### src/rtl/pipe_ctrl_n_if.sv
// Fetch-side instruction stream into the pipeline sequencer and the
// write-back stream out of its last stage.
interface pipe_ctrl_n_if #(
    parameter int PAYLOAD_W = 32,
    parameter int REG_AW    = 5
);
    logic                 in_valid;
    logic                 in_ready;
    logic [PAYLOAD_W-1:0] in_payload;
    logic [REG_AW-1:0]    in_rs;
    logic [REG_AW-1:0]    in_rt;
    logic [REG_AW-1:0]    in_rd;
    logic                 in_wen;
    logic                 in_is_load;

    logic                 out_valid;
    logic [PAYLOAD_W-1:0] out_payload;
    logic [REG_AW-1:0]    out_rd;
    logic                 out_wen;

    modport master (
        output in_valid, in_payload, in_rs, in_rt, in_rd, in_wen, in_is_load,
        input  in_ready,
        input  out_valid, out_payload, out_rd, out_wen
    );

    modport slave (
        input  in_valid, in_payload, in_rs, in_rt, in_rd, in_wen, in_is_load,
        output in_ready,
        output out_valid, out_payload, out_rd, out_wen
    );
endinterface

### src/rtl/pipe_ctrl_n.sv
// Generic in-order pipeline sequencer: inter-stage registers, load-use
// bubble insertion, forwarding selects, global hold, flush and counters.
module pipe_ctrl_n #(
    parameter int STAGES      = 5,
    parameter int PAYLOAD_W   = 32,
    parameter int REG_AW      = 5,
    parameter int LOAD_SHADOW = 1,
    parameter int FW          = $clog2(STAGES)
) (
    input  logic              clk,
    input  logic              reset,
    pipe_ctrl_n_if.slave      bus,
    input  logic              flush,
    input  logic              hold,
    output logic [FW-1:0]     fwd_a,
    output logic [FW-1:0]     fwd_b,
    output logic [STAGES-1:0] stage_valid,
    output logic [15:0]       stall_cnt,
    output logic [15:0]       flush_cnt
);

    typedef struct packed {
        logic                 valid;
        logic [PAYLOAD_W-1:0] payload;
        logic [REG_AW-1:0]    rs;
        logic [REG_AW-1:0]    rt;
        logic [REG_AW-1:0]    rd;
        logic                 wen;
        logic                 is_load;
    } stage_t;

    stage_t st [STAGES];
    stage_t fetch;
    stage_t bubble;
    logic   load_use;

    function automatic logic [15:0] sat_inc(input logic [15:0] c);
        return (c == 16'hFFFF) ? c : c + 16'd1;
    endfunction

    // NOTE: every variable written in always_comb gets a default first, so no
    // path leaves it unassigned and no latch is inferred.
    always_comb begin
        load_use = 1'b0;
        for (int k = 1; k <= LOAD_SHADOW; k++) begin
            if (st[k].valid && st[k].is_load && st[k].wen && st[k].rd != '0 &&
                (st[k].rd == st[0].rs || st[k].rd == st[0].rt))
                load_use = 1'b1;
        end
        load_use = load_use && st[0].valid;
    end

    // Walk from the oldest stage down so the youngest eligible producer wins.
    always_comb begin
        fwd_a = '0;
        fwd_b = '0;
        for (int k = STAGES - 1; k > LOAD_SHADOW; k--) begin
            if (st[0].valid && st[k].valid && st[k].wen && st[k].rd != '0) begin
                if (st[k].rd == st[0].rs) fwd_a = FW'(k);
                if (st[k].rd == st[0].rt) fwd_b = FW'(k);
            end
        end
    end

    always_comb begin
        fetch = '{valid: bus.in_valid, payload: bus.in_payload, rs: bus.in_rs,
                  rt: bus.in_rt, rd: bus.in_rd, wen: bus.in_wen,
                  is_load: bus.in_is_load};
        bubble       = st[0];
        bubble.valid = 1'b0;
        bubble.wen   = 1'b0;
    end

    always_comb begin
        stage_valid = '0;
        for (int k = 0; k < STAGES; k++) stage_valid[k] = st[k].valid;
    end

    assign bus.in_ready    = !hold && !flush && !load_use;
    assign bus.out_valid   = st[STAGES-1].valid;
    assign bus.out_payload = st[STAGES-1].payload;
    assign bus.out_rd      = st[STAGES-1].rd;
    assign bus.out_wen     = st[STAGES-1].valid && st[STAGES-1].wen;

    // NOTE: sequential state uses non-blocking assignments only, so every
    // stage samples its neighbour's pre-edge value regardless of loop order.
    always_ff @(posedge clk or negedge reset) begin
        if (!reset) begin
            // NOTE: the stage array is reset field by field (payload and
            // indices included) because reset must discard all in-flight work.
            for (int k = 0; k < STAGES; k++) st[k] <= '0;
            stall_cnt <= '0;
            flush_cnt <= '0;
        end else if (hold) begin
            // A flush arriving during hold still kills stage 0.
            if (flush) begin
                st[0].valid <= 1'b0;
                if (st[0].valid) flush_cnt <= sat_inc(flush_cnt);
            end
        end else begin
            for (int k = STAGES - 1; k >= 2; k--) st[k] <= st[k-1];
            if (flush) begin
                st[1]       <= bubble;
                st[0].valid <= 1'b0;
                if (st[0].valid) flush_cnt <= sat_inc(flush_cnt);
            end else if (load_use) begin
                st[1]     <= bubble;
                stall_cnt <= sat_inc(stall_cnt);
            end else begin
                st[1] <= st[0];
                st[0] <= fetch;
            end
        end
    end

endmodule

### src/flat_wrapper.sv
// flat-port wrapper written by rule: the top's interface ports become plain ports
module pipe_ctrl_n_flat 
#(
    parameter int STAGES      = 5,
    parameter int PAYLOAD_W   = 32,
    parameter int REG_AW      = 5,
    parameter int LOAD_SHADOW = 1,
    parameter int FW          = $clog2(STAGES)
)
  (clk, reset, flush, hold, fwd_a, fwd_b, stage_valid, stall_cnt, flush_cnt, bus_in_valid, bus_in_payload, bus_in_rs, bus_in_rt, bus_in_rd, bus_in_wen, bus_in_is_load, bus_in_ready, bus_out_valid, bus_out_payload, bus_out_rd, bus_out_wen);
  pipe_ctrl_n_if #(.PAYLOAD_W(PAYLOAD_W), .REG_AW(REG_AW)) bus_i ();
  input  logic clk;
  input  logic reset;
  input  logic flush;
  input  logic hold;
  output logic [FW-1:0] fwd_a;
  output logic [FW-1:0] fwd_b;
  output logic [STAGES-1:0] stage_valid;
  output logic [15:0] stall_cnt;
  output logic [15:0] flush_cnt;
  input wire logic [$bits(bus_i.in_valid)-1:0] bus_in_valid;
  input wire logic [$bits(bus_i.in_payload)-1:0] bus_in_payload;
  input wire logic [$bits(bus_i.in_rs)-1:0] bus_in_rs;
  input wire logic [$bits(bus_i.in_rt)-1:0] bus_in_rt;
  input wire logic [$bits(bus_i.in_rd)-1:0] bus_in_rd;
  input wire logic [$bits(bus_i.in_wen)-1:0] bus_in_wen;
  input wire logic [$bits(bus_i.in_is_load)-1:0] bus_in_is_load;
  output wire logic [$bits(bus_i.in_ready)-1:0] bus_in_ready;
  output wire logic [$bits(bus_i.out_valid)-1:0] bus_out_valid;
  output wire logic [$bits(bus_i.out_payload)-1:0] bus_out_payload;
  output wire logic [$bits(bus_i.out_rd)-1:0] bus_out_rd;
  output wire logic [$bits(bus_i.out_wen)-1:0] bus_out_wen;
  assign bus_i.in_valid = bus_in_valid;
  assign bus_i.in_payload = bus_in_payload;
  assign bus_i.in_rs = bus_in_rs;
  assign bus_i.in_rt = bus_in_rt;
  assign bus_i.in_rd = bus_in_rd;
  assign bus_i.in_wen = bus_in_wen;
  assign bus_i.in_is_load = bus_in_is_load;
  assign bus_in_ready = bus_i.in_ready;
  assign bus_out_valid = bus_i.out_valid;
  assign bus_out_payload = bus_i.out_payload;
  assign bus_out_rd = bus_i.out_rd;
  assign bus_out_wen = bus_i.out_wen;
  pipe_ctrl_n #(.STAGES(STAGES), .PAYLOAD_W(PAYLOAD_W), .REG_AW(REG_AW), .LOAD_SHADOW(LOAD_SHADOW), .FW(FW)) u_core (.clk(clk), .reset(reset), .bus(bus_i), .flush(flush), .hold(hold), .fwd_a(fwd_a), .fwd_b(fwd_b), .stage_valid(stage_valid), .stall_cnt(stall_cnt), .flush_cnt(flush_cnt));
endmodule
### config.mk
export PLATFORM = asap7
export DESIGN_NAME = pipe_ctrl_n_flat
export DESIGN_NICKNAME = d
export VERILOG_FILES = /design/src/rtl/pipe_ctrl_n_if.sv /design/src/rtl/pipe_ctrl_n.sv /design/src/flat_wrapper.sv
export SDC_FILE = /design/constraint.sdc
export NUM_CORES = 1
export LEC_CHECK = 0
export BUFFER_PORTS_ARGS = -buffer_cell BUFx2_ASAP7_75t_R
export CORE_MARGIN = 1
export CORE_UTILIZATION = 59
export CORNER = BC
export CTS_CLUSTER_SIZE = 16
export DETAILED_ROUTE_END_ITERATION = 8
export PLACE_DENSITY = 0.9
export SYNTH_ARGS = -nofsm -noshare
export SYNTH_HDL_FRONTEND = slang
export SYNTH_SLANG_ARGS = --single-unit
### constraint.sdc
# times in ps, capacitances in fF
create_clock -name clk -period 300 [get_ports clk]
set_input_delay 30 -clock clk [delete_from_list [all_inputs] [get_ports clk]]
set_output_delay 30 -clock clk [all_outputs]
set_load 1 [all_outputs]
======== After elaboration in Yosys (flattened, before gate mapping) ========
Cells that the tools add are included.
word-level totals
  output and inout port bits .............. 83
  memory bits (writable) .................. 0
  latch bits .............................. 0
  bits of input ports ..................... 54
  register bits ........................... 239
  memories kept ........................... 0
  logic and storage cells ................. 93
  ROM bits ................................ 0
operators by class
  multipliers ............................. 0
  order comparisons ....................... 0
  reduce and logical (&&, ||, !) cells .... 29
  divide/modulo/power cells ............... 0
  bitwise operators ....................... 5
  equal/unequal tests ..................... 12
  shift operators ......................... 0
  multiplexer cells ....................... 19
  add/subtract/negate cells ............... 2
operators by type and width
  cell                     number
  $mux W50                 3
  $eq A5 B5 Y1             8
  $mux W3                  12
  $add A16 B1 Y16 const B  2
  $eq A16 B16 Y1 const B   2
  $reduce_bool A5 Y1       4
  $logic_and A1 B1 Y1      17
  $reduce_and A3 Y1        2
  $not A1 Y1               5
  $mux W1                  4
  $ne A2 B2 Y1 const B     2
  $reduce_and A4 Y1        1
  $logic_not A1 Y1         3
  $reduce_and A2 Y1        1
  $logic_or A1 B1 Y1       1

======== Depth between registers and ports, before layout ========
Gate-level depths: netlist (run 1).
  depth in word-level cells ............... 9
  depth in mapped cells ................... 8
  gate-level depth less buffers ........... 6

======== Worst setup path after synthesis (run 1) ========
Ideal clock, no wire load.
  kind .................................... reg-to-reg
  from .................................... reg u_core.st, in the netlist u_core.bubble[16]
  to ...................................... reg u_core.stall_cnt[2]
  stages on the path, launching flop included .. 8
  clock period less this slack ............ 236.9 ps
  path slack .............................. 63.1 ps
  library setup time ...................... 15.4 ps
  arrival time ............................ 221.5 ps
  buffers on the path ..................... 1
  data required time ...................... 284.6 ps
  path through ............................ DFFASRHQNx1 XOR2x2 OR5x1 AOI21x1 AND4x2 BUFx6f AND3x1 XNOR2x1
between the ends
  word-level cells in the longest chain between the ends .. 6
ends and longest elaborated chain
  element                      line                RTL
  start: declaration           pipe_ctrl_n.sv:32   stage_t st [STAGES];
  $eq A5 B5 Y1                 pipe_ctrl_n.sv:47   (st[k].rd == st[0].rs || st[k].rd == st[0].rt))
  $logic_or A1 B1 Y1           pipe_ctrl_n.sv:47
  $logic_and A1 B1 Y1          pipe_ctrl_n.sv:46   if (st[k].valid && st[k].is_load && st[k].wen && st[k].rd != '0 &&
  $mux W1                      pipe_ctrl_n.sv:46
  $logic_and A1 B1 Y1          pipe_ctrl_n.sv:50   load_use = load_use && st[0].valid;
  $reduce_and A4 Y1 (no line)  n/a
  end signal: assignment       pipe_ctrl_n.sv:108  stall_cnt <= sat_inc(stall_cnt);
  end: declaration             pipe_ctrl_n.sv:18   output logic [15:0] stall_cnt,
No other way between the ends.
A chain may end at the register's enable or synchronous reset.

======== Worst setup path in the final report (run 1) ========
  from .................................... reg u_core.st[103] (netlist name)
  to ...................................... out fwd_a[0]
between the ends
  word-level cells in the longest chain between the ends .. 3
  elaborated cells between the ends (all ways) .. 5
  classes of those cells .................. 1 x eq/ne; 2 x mux; 2 x reduce/logical
ends and longest elaborated chain
  element                                             line                                  RTL
  $eq A5 B5 Y1 or $reduce_bool A5 Y1 (tied branches)  pipe_ctrl_n.sv:59, pipe_ctrl_n.sv:58
  $mux W3 or $logic_and A1 B1 Y1 (tied branches)      pipe_ctrl_n.sv:59, pipe_ctrl_n.sv:58
  $mux W3 (*)                                         pipe_ctrl_n.sv:58                     if (st[0].valid && st[k].valid && st[k].wen && st[k].rd != '0) begin
  end: declaration                                    flat_wrapper.sv:16                    output logic [FW-1:0] fwd_a;
Mark *: on every way between the ends. The rest lies on a longest branch, timed or not.

==> impl_metrics.json, run 1 <==
{
  "ys_ff_latch": 239,
  "htreeDepth": 1,
  "fp.dieW_microns": 18.6,
  "r2r_slack_ps": 24,
  "fin_ws_ps": 8.83,
  "fin_nets": 1593,
  "core_region_area_sq_um": 272,
  "fin_crit_ps": 291,
  "grt_overflow_total": 0,
  "cts.sinks": 239,
  "ir_drop_mv": 12.0,
  "final-hold-violation-count": 0,
  "m2_length_microns": 1030,
  "p_per_area_nw_per_um2": 15800,
  "gp_congestion": 0.577,
  "end_kind": "output pin",
  "die_area_sq_um": 344,
  "slowest_delay_ps": 62,
  "diodes": 0,
  "die_y_microns": 18.6,
  "r2r_cells": 9,
  "layout-drive-gt1-share_pct": 37.7,
  "ys_types": 28,
  "fmax_ghz": 3.43,
  "crit_type": "reg -> out",
  "worst-path-buf-inv": 1,
  "fin_worst_skew_ps": 6.25,
  "r2r-start": "u_core.bubble[13]",
  "fin_crit_sh_pct": 97.1,
  "final_common_cell": "BUFx2",
  "clockBufferDepth": 3,
  "rsz0062_at_grt": "no",
  "detail_route.wl_per_cell_microns": 1.89,
  "drc": 0,
  "dp_slack_ps": 41.8,
  "fillers": 1148,
  "cellLeakagePower_nw": 98.5,
  "viasPerCell": 6.48,
  "vias": 10867,
  "synth_warnings": 1,
  "slew_viol_final": 0,
  "cap_violations": 0,
  "grt_pass1_vias": 10055,
  "outcome": "finished, final reports clean",
  "critical_path.max_fanout": 5,
  "wl_m4_microns": 364,
  "ys_seq_area_share_pct": 56.0,
  "grt_usage_pct": 11.1,
  "final_cell_mix": "BUFx2, DFFASRHQNx1, TIEHIx1",
  "dp_hpwl_microns": 1970,
  "timing.slew.headroom_pct": 41.2,
  "hold_path_class": "in -> async",
  "grt_max_degree": 82,
  "ant_nets": 0,
  "crit_family": "simple AND/OR/NAND/NOR gates",
  "final.setup.tns_ps": 0,
  "cts_tree": "built",
  "startpoint_type": "register",
  "drt_iter0_markers": 290,
  "post_cts_resized": 0,
  "path_clk_slew_ps": 14,
  "setup_violations": 0,
  "cts_made_buffers": 27,
  "portBuffers": 136,
  "crit_path_top_delay_cell": "DFFASRHQNx1",
  "crit_arrival_ps": 261,
  "io_pins": 137,
  "syn_avg_cell_area_sq_um": 0.154,
  "dr.pass1.iters": 4,
  "crit_required_ps": 270,
  "clock_latency_ps": 73,
  "crit_top_cell": "OR4x1",
  "reg2reg_to": "u_core.bubble[36]",
  "start_util_pct": 59.4,
  "path_cells": "AND5x1 -> OR4x1 -> OR4x1 -> AND2x2 -> BUFx2",
  "routed-wl-m3_microns": 1640,
  "syn_inst": 1049,
  "grt_pass1_wl_microns": 5050,
  "root_buffer": "BUFx4",
  "worstMarginPinSlew_ps": 188,
  "synth_area_sq_um": 162,
  "num_rows": 61,
  "area_growth_pct": 23.5,
  "routed_wl_microns": 3170
}
==> sequential cells by signal, indices dropped and copies added, names as in the netlist <==
register                cells
u_core.flush_cnt           16
u_core.st                 117
u_core.stage_valid          4
u_core.bus.out_valid        1
u_core.bubble              48
u_core.bus.out_rd           5
u_core.bus.out_payload     32
u_core.stall_cnt           16
==> worst max path at each step <==
stage | from | to | slack (ps) | cells past startpoint
2_1_floorplan | u_core.bubble[16] | u_core.stall_cnt[2] | 63 | 7
3_3_place_gp | u_core.bubble[12] | u_core.bubble[17] | 48 | 7
3_5_place_dp | u_core.bubble[12] | u_core.bubble[18] | 42 | 7
4_1_cts | u_core.st[105] | fwd_a[0] | 12 | 5
5_1_grt | u_core.st[103] | fwd_a[0] | 3 | 5
6_report | u_core.st[103] | fwd_a[0] | 9 | 5
==> synthesized netlist by cell type <==
cell | count | area (sq um)
AND4x2 | 1 | 0.117
AND4x1 | 3 | 0.306
OA21x2 | 151 | 15.4
OR3x1 | 11 | 0.962
BUFx2 | 83 | 6.05
AOI21x1 | 9 | 1.05
XNOR2x2 | 27 | 4.33
OR2x2 | 4 | 0.350
NOR3x1 | 1 | 0.160
AO21x1 | 50 | 4.37
AND2x2 | 11 | 0.962
OR5x1 | 7 | 0.816
OA211x2 | 2 | 0.233
DFFASRHQNx1 | 239 | 90.6
TIEHIx1 | 1 | 0.0437
NOR2x1 | 60 | 5.25
NAND2x1 | 155 | 13.6
AND3x1 | 6 | 0.525
OR4x1 | 19 | 1.94
XNOR2x1 | 6 | 1.05
AND3x4 | 1 | 0.204
INVx1 | 155 | 6.78
AO22x1 | 2 | 0.262
OAI21x1 | 3 | 0.350
BUFx3 | 6 | 0.525
BUFx6f | 1 | 0.146
AND5x1 | 5 | 0.583
XOR2x2 | 30 | 4.81
==> tightest hold or removal path, cell delays in order <==
cell and delay [ps]:
BUFx2 10, BUFx2 11, BUFx5 17, BUFx6f 26
==> repair_timing <==
item | 4_1_cts | 5_1_grt
hold buffers | 153 | 0
setup buffers | 1 | 0
setup endpoints to repair | 1 | 0
hold endpoints to repair | 107 | 0
==> logic make-up (layout without fill, tap and decap cells) <==
kind of cell,Yosys count,after routing,synth area share [%]
buf+inv,245,512,8.35
simple gates,284,285,15.9
xor+xnor,63,63,6.30
flops,239,239,56.0
compound gates,217,217,13.4
other cells,1,239,0.0270
==> power breakdown <==
group / switching [mW] / internal (mW) / total (mW)
Combinational: 0.325 / 0.425 / 0.750
Sequential: 0.155 / 1.26 / 1.41
Clock: 0.414 / 0.584 / 0.998
==> cell type report <==
cell class	instances	area (sq um)	area share, %
Multi-Input combinational cell	565	57.8	28.9
Sequential cell	239	90.6	45.4
Tie cell	239	10.5	5.23
Timing Repair Buffer	312	23.5	11.8
Inverter	155	6.81	3.41
Tap cell	122	3.56	1.78
Clock buffer	43	6.87	3.44
Clock inverter	2	0.146	0.0730
==> stage by stage <==
stage | hold WS [ps] | power [mW] | cell area [sq um] | cells | util, %
final | 4.80 | 3.16 | 200 | 1677 | 73.4
after global routing | 2.24 | 3.24 | 200 | 1677 | 73.4
after CTS | 1.58 | 3.14 | 200 | 1677 | 73.4
after detailed placement | 39.4 | 2.10 | 181 | 1477 | 66.7
after global placement | 38.9 | 2.08 | 181 | 1477 | 66.7
after floorplan | 13.1 | 1.96 | 172 | 1287 | -
==> per-layer routing <==
layer  up-vias  track usage (%)  part of all wire, %
M3         861             23.6                   52
M6           0                0                    0
M1        3971                -                    -
M4         164             2.24                   11
M5           0             3.02                  4.3
M2        5871             25.7                   32
M7           -                0                    0
(Power assumes the default switching activity.)
==> run 2: changes to the inputs <==
--- a/config.mk
+++ b/config.mk
@@ -5,13 +5,13 @@
 export SDC_FILE = /design/constraint.sdc
 export NUM_CORES = 1
 export LEC_CHECK = 0
-export BUFFER_PORTS_ARGS = -buffer_cell BUFx2_ASAP7_75t_R
 export CORE_MARGIN = 1
-export CORE_UTILIZATION = 59
+export CORE_UTILIZATION = 63
 export CORNER = BC
 export CTS_CLUSTER_SIZE = 16
 export DETAILED_ROUTE_END_ITERATION = 8
-export PLACE_DENSITY = 0.9
+export DONT_BUFFER_PORTS = 1
+export PLACE_DENSITY = 0.89
 export SYNTH_ARGS = -nofsm -noshare
 export SYNTH_HDL_FRONTEND = slang
 export SYNTH_SLANG_ARGS = --single-unit
==> run 2 against run 1 <==
  * Worst hold slack lost 11 ps
  * Core utilization increased by 3.1 points
  * Worst setup slack got worse by 1.9 ps
  * Critical path depth unchanged
  * Fmax fell by 0.65%
  * Sequential share of layout area up 1.2 points
  * Global-route usage is 0.15 points lower
  * The run now ends with negative hold slack, max-slew violations unresolved
  * Clock power fell by 2%
==> impl_metrics.json, run 2 (same netlist as run 1, synthesis figures left out) <==
{
  "core_region_area_sq_um": 255,
  "cellLeakagePower_nw": 94.3,
  "crit_arrival_ps": 263,
  "final_cell_mix": "DFFASRHQNx1, TIEHIx1, BUFx2",
  "layout-drive-gt1-share_pct": 34.7,
  "hold_ws_ps": -5.95,
  "r2r_cells": 8,
  "die_y_microns": 18.0,
  "post_dp_cell_area_sq_um": 170,
  "drc": 0,
  "fin_worst_skew_ps": 5.87,
  "cap_violations": 0,
  "cts_tree": "built",
  "gp_congestion": 0.586,
  "area_growth_pct": 20.4,
  "grt_pass1_wl_microns": 4760,
  "top_register": "u_core.st",
  "rsz0062_at_grt": "no",
  "setup_violations": 0,
  "portBuffers": 0,
  "hold_path_class": "in -> reg",
  "final.setup.tns_ps": 0,
  "crit_end": "bus_in_ready",
  "slew_viol_final": 111,
  "critical_path.max_fanout": 29,
  "dr.pass1.iters": 4,
  "r2r-start": "u_core.bubble[9]",
  "ant_nets": 0,
  "htreeDepth": 1,
  "end_kind": "output pin",
  "worstMarginPinSlew_ps": 540,
  "timing.slew.headroom_pct": -68.8,
  "start_util_pct": 63.5,
  "crit_required_ps": 270,
  "routed_wl_microns": 3100,
  "p_per_area_nw_per_um2": 15900,
  "fin_nets": 1520,
  "final_area_sq_um": 195,
  "startpoint_type": "register",
  "drt_iter0_markers": 386,
  "cp-startpoint": "u_core.bubble[9]",
  "largest_reg_flops": 117,
  "cts.sinks": 239,
  "grt_usage_pct": 10.9,
  "fin_crit_sh_pct": 97.7,
  "diodes": 0,
  "detail_route.wl_per_cell_microns": 1.94,
  "fmax_ghz": 3.41,
  "slowest_delay_ps": 56,
  "ir_drop_mv": 10.8,
  "fp.dieW_microns": 18.0,
  "vias": 10622,
  "grt_max_degree": 240,
  "final-hold-violation-count": 1,
  "crit_type": "reg -> out",
  "crit_path_top_delay_cell": "DFFASRHQNx1",
  "num_rows": 59,
  "path_cells": "XOR2x2 -> OR5x1 -> AOI21x1 -> NOR2x2 -> BUFx6f",
  "r2r_slack_ps": 16,
  "clock_latency_ps": 73,
  "reg2reg_to": "u_core.bubble[29]",
  "clockBufferDepth": 3,
  "fin_crit_ps": 293,
  "root_buffer": "BUFx4",
  "grt_overflow_total": 0,
  "die_area_sq_um": 325,
  "io_pins": 137,
  "violations": "negative hold slack, max-slew violations",
  "path_clk_slew_ps": 13,
  "grt_pass1_vias": 9707,
  "cts_made_buffers": 27,
  "outcome": "finished, violations left",
  "viasPerCell": 6.63,
  "dp_hpwl_microns": 1680
}
run 2: cell types whose count changed in the layout (fill, tap and decap cells not counted), sizes merged:
cell	delta
BUF	-71
NOR2	-1
run 2: worst min-delay path by stage:
stage	start	end	slack, ps	depth (start not counted)
6_report	hold	u_core.bus.out_payload[19]	-6	3
4_1_cts	reset	u_core.flush_cnt[0]	2	2
3_3_place_gp	reset	u_core.flush_cnt[11]	21	0
3_5_place_dp	reset	u_core.bubble[15]	21	0
2_1_floorplan	reset	u_core.bubble[0]	13	0
5_1_grt	hold	u_core.bus.out_payload[22]	-2	3
run 2: power breakdown:
| part | switching, mW | internal (mW) |
|---|---|---|
| combinational | 0.313 | 0.398 |
| clock | 0.414 | 0.567 |
| sequential | 0.153 | 1.26 |
| total | 0.880 | 2.22 |
run 2: worst max-delay path: cells and delay by family, from the launching register on:
family,cells,cell delay (ps)
DFF,1,56
buffers and inverters,1,23
and+or+nand+nor,2,53
AOI/OAI and AO/OA,1,22
xor gates and xnor gates,1,28
run 2: area by class of cell:
type                    count  area (sq um)
flip-flops and latches    239          90.6
inverters                 155          6.81
well taps                 118          3.44
clock buffers              44          6.74
repair buffers            240          18.8
clock inverters             2         0.160
fillers                  1036          59.9
tie cells                 239          10.5
multi-input cells         564          57.7
run 2: repair_timing:
item	4_1_cts	5_1_grt
setup endpoints to repair	1	1
endpoints found under the hold margin	375	70
hold buffers	206	4
setup buffers	1	21
run 2: through the flow:
step | setup slack [ps] | power, mW | utilization [%] | hold WS (ps) | cells
global route | 0.598 | 3.18 | 76.5 | -1.79 | 1601
floorplan | 63.1 | 1.96 | - | 13.1 | 1287
CTS | 0.620 | 3.05 | 75.4 | 1.75 | 1574
global placement | 46.2 | 1.95 | 66.6 | 21.0 | 1321
finish | 6.93 | 3.10 | 76.5 | -5.95 | 1601
detailed placement | 40.0 | 1.97 | 66.6 | 21.0 | 1321
run 2: layer usage:
metal | GRT usage (%) | part of all wire (%) | vias up | wire, microns
M7 | 0 | 0 | - | 0
M3 | 22.5 | 50 | 848 | 1550
M4 | 3.28 | 12 | 168 | 377
M6 | 0 | 0 | 2 | 0
M5 | 3.16 | 5.2 | 2 | 160
M2 | 25.1 | 33 | 5778 | 1010
M1 | - | - | 3824 | -
==> run 3: changes to the inputs <==
==> constraint.sdc (replaced) <==
# times in ps, capacitances in fF
create_clock -name clk -period 300 [get_ports clk]
set_input_delay 15 -clock clk [delete_from_list [all_inputs] [get_ports clk]]
set_output_delay 15 -clock clk [all_outputs]
set_load 1 [all_outputs]
==> run 3 against run 2 <==
  * The flow finishes with violations (negative setup slack)
  * Via count increased by 3.7%
  * Clock power down 0.9%
  * Fmax decreased by 5.9%
  * Core utilization is 2.5 points higher
  * Total power up 1.6%
  * Largest power group unchanged
==> impl_metrics.json, run 3 (same netlist as run 1, synthesis figures left out) <==
{
  "final.setup.tns_ps": -31.0,
  "outcome": "finished, violations left",
  "io_pins": 137,
  "r2r_cells": 10,
  "dr.pass1.iters": 4,
  "final_common_cell": "BUFx2",
  "diodes": 0,
  "detail_route.wl_per_cell_microns": 2.00,
  "grt_pass1_vias": 9804,
  "gp_congestion": 0.581,
  "dp.cells": 1320,
  "slew_viol_final": 0,
  "m2_length_microns": 1060,
  "cts_made_buffers": 27,
  "crit_required_ps": 359,
  "timing.slew.headroom_pct": 31.2,
  "path_clk_slew_ps": 15,
  "fin_crit_sh_pct": 104,
  "fp.dieW_microns": 18.0,
  "viasPerCell": 6.53,
  "min-delay-start": "hold",
  "start_util_pct": 63.5,
  "crit_family": "buffers and inverters",
  "internal_power_mw": 2.24,
  "slowest_delay_ps": 62,
  "layout-drive-gt1-share_pct": 38.3,
  "crit_arrival_ps": 370,
  "drt_iter0_markers": 237,
  "path_cells": "XOR2x2 -> OR5x1 -> AOI21x1 -> NOR2x2 -> BUFx8 -> NOR2x1 -> AO21x1 -> BUFx2 -> BUFx2 -> BUFx2",
  "min_path_cells": 5,
  "worst-path-buf-inv": 4,
  "switching_share_pct": 28.8,
  "setup_violations": 4,
  "crit_type": "reg -> reg",
  "largest_reg_flops": 117,
  "power_mw": 3.15,
  "portBuffers": 0,
  "hold_path_class": "in -> reg",
  "final_cells": 1686,
  "final_area_sq_um": 201,
  "r2r_slack_ps": -11,
  "power.switching_mw": 0.908,
  "end_kind": "register",
  "wl_m4_microns": 379,
  "hold_ws_ps": 2.21,
  "grt_overflow_total": 0,
  "clockBufferDepth": 3,
  "fillers": 1014,
  "worstHoldEndpoint": "u_core.bus.out_payload[23]",
  "grt_usage_pct": 11.4,
  "crit_top_cell": "BUFx2",
  "startpoint_type": "register",
  "cts.sinks": 239,
  "htreeDepth": 1,
  "routed-wl-m3_microns": 1740,
  "dp_hpwl_microns": 1640,
  "root_buffer": "BUFx4",
  "p_comb_share_pct": 24.3,
  "final-hold-violation-count": 0,
  "critical_path.max_fanout": 72,
  "fmax_ghz": 3.21,
  "area_growth_pct": 24.3,
  "core_region_area_sq_um": 255,
  "die_area_sq_um": 325,
  "r2r-start": "u_core.bubble[13]",
  "cellLeakagePower_nw": 98.0,
  "grt_pass1_wl_microns": 4900,
  "vias": 11015,
  "fin_nets": 1605,
  "die_y_microns": 18.0,
  "maxUsedRoutingLayer": "M5",
  "cts_tree": "built",
  "ir_drop_mv": 10.6,
  "top_register": "u_core.st",
  "final_cell_mix": "BUFx2, DFFASRHQNx1, TIEHIx1",
  "cap_violations": 0,
  "reg2reg_to": "u_core.bubble[35]",
  "fin_crit_ps": 311,
  "ant_nets": 0,
  "fin_ws_ps": -11.4,
  "grt_max_degree": 197,
  "violations": "negative setup slack",
  "drc": 0,
  "p_per_area_nw_per_um2": 15700,
  "fin_worst_skew_ps": 6.66,
  "num_rows": 59,
  "crit_path_top_delay_cell": "DFFASRHQNx1",
  "pwr-share-clk_pct": 30.9,
  "post_dp_cell_area_sq_um": 170,
  "pwr-share-seq_pct": 44.8,
  "worstMarginPinSlew_ps": 220,
  "clock_latency_ps": 75,
  "routed_wl_microns": 3380
}
[run 3: cell count changes in the layout (fill, tap and decap cells not counted)]
cell	before	now
BUFx12	3	1
BUFx6f	4	2
INVx4	1	0
INVx3	2	3
BUFx3	24	23
BUFx8	31	34
BUFx2	217	302
INVx5	0	1
BUFx24	0	1
[run 3: how the worst max path moves through the flow]
stage | startpoint | endpoint | slack (ps) | cells past startpoint
floorplan | u_core.bubble[16] | u_core.stall_cnt[2] | 63 | 7
global placement | u_core.bubble[7] | u_core.stall_cnt[5] | 46 | 6
detailed placement | u_core.bubble[14] | u_core.stall_cnt[11] | 42 | 6
CTS | u_core.bubble[7] | u_core.bubble[33] | 8 | 10
global route | u_core.st[154] | u_core.bubble[35] | -11 | 10
finish | u_core.bubble[13] | u_core.bubble[35] | -11 | 10
[run 3: final cells by class]
type                            instances  area (sq um)  area share [%]
Timing Repair Buffer                  325          25.3            12.6
Sequential cell                       239          90.6            45.1
Tap cell                              118          3.44            1.71
Tie cell                              239          10.5            5.20
Inverter                              155          6.81            3.39
Clock inverter                          3         0.248           0.123
Multi-Input combinational cell        564          57.7            28.7
Clock buffer                           43          6.55            3.26
[run 3: worst min-delay path: stages]
cell,delay (ps)
BUFx2,10
BUFx2,12
BUFx8,27
NAND2x1,9
OA21x2,11
[run 3: layer usage]
metal	up-vias	global-route usage, %
M2	5969	25.7
M4	165	3.18
M1	3992	-
M7	-	0
M5	0	3.93
M3	889	23.4
M6	0	0
[run 3: per-stage QoR]
stage	utilization [%]	worst slack (ps)
2_1_floorplan	-	63.1
3_3_place_gp	66.6	45.8
3_5_place_dp	66.6	41.9
4_1_cts	77.2	7.68
5_1_grt	79.0	-10.6
6_report	79.0	-11.4
[run 3: repair_timing]
item                                    4_1_cts  5_1_grt
endpoints found under the hold margin       396       58
hold buffers                                275       21
setup buffers                                 0       21
endpoints found under the setup margin        0       18
[run 3: power groups by stage]
| stage | Sequential (mW) | Clock (mW) | Combinational, mW |
|---|---|---|---|
| floorplan | 1.41 | 0 | 0.550 |
| global placement | 1.43 | 0 | 0.523 |
| detailed placement | 1.43 | 0 | 0.531 |
| CTS | 1.41 | 0.969 | 0.704 |
| global route | 1.42 | 1.01 | 0.795 |
| finish | 1.41 | 0.973 | 0.766 |
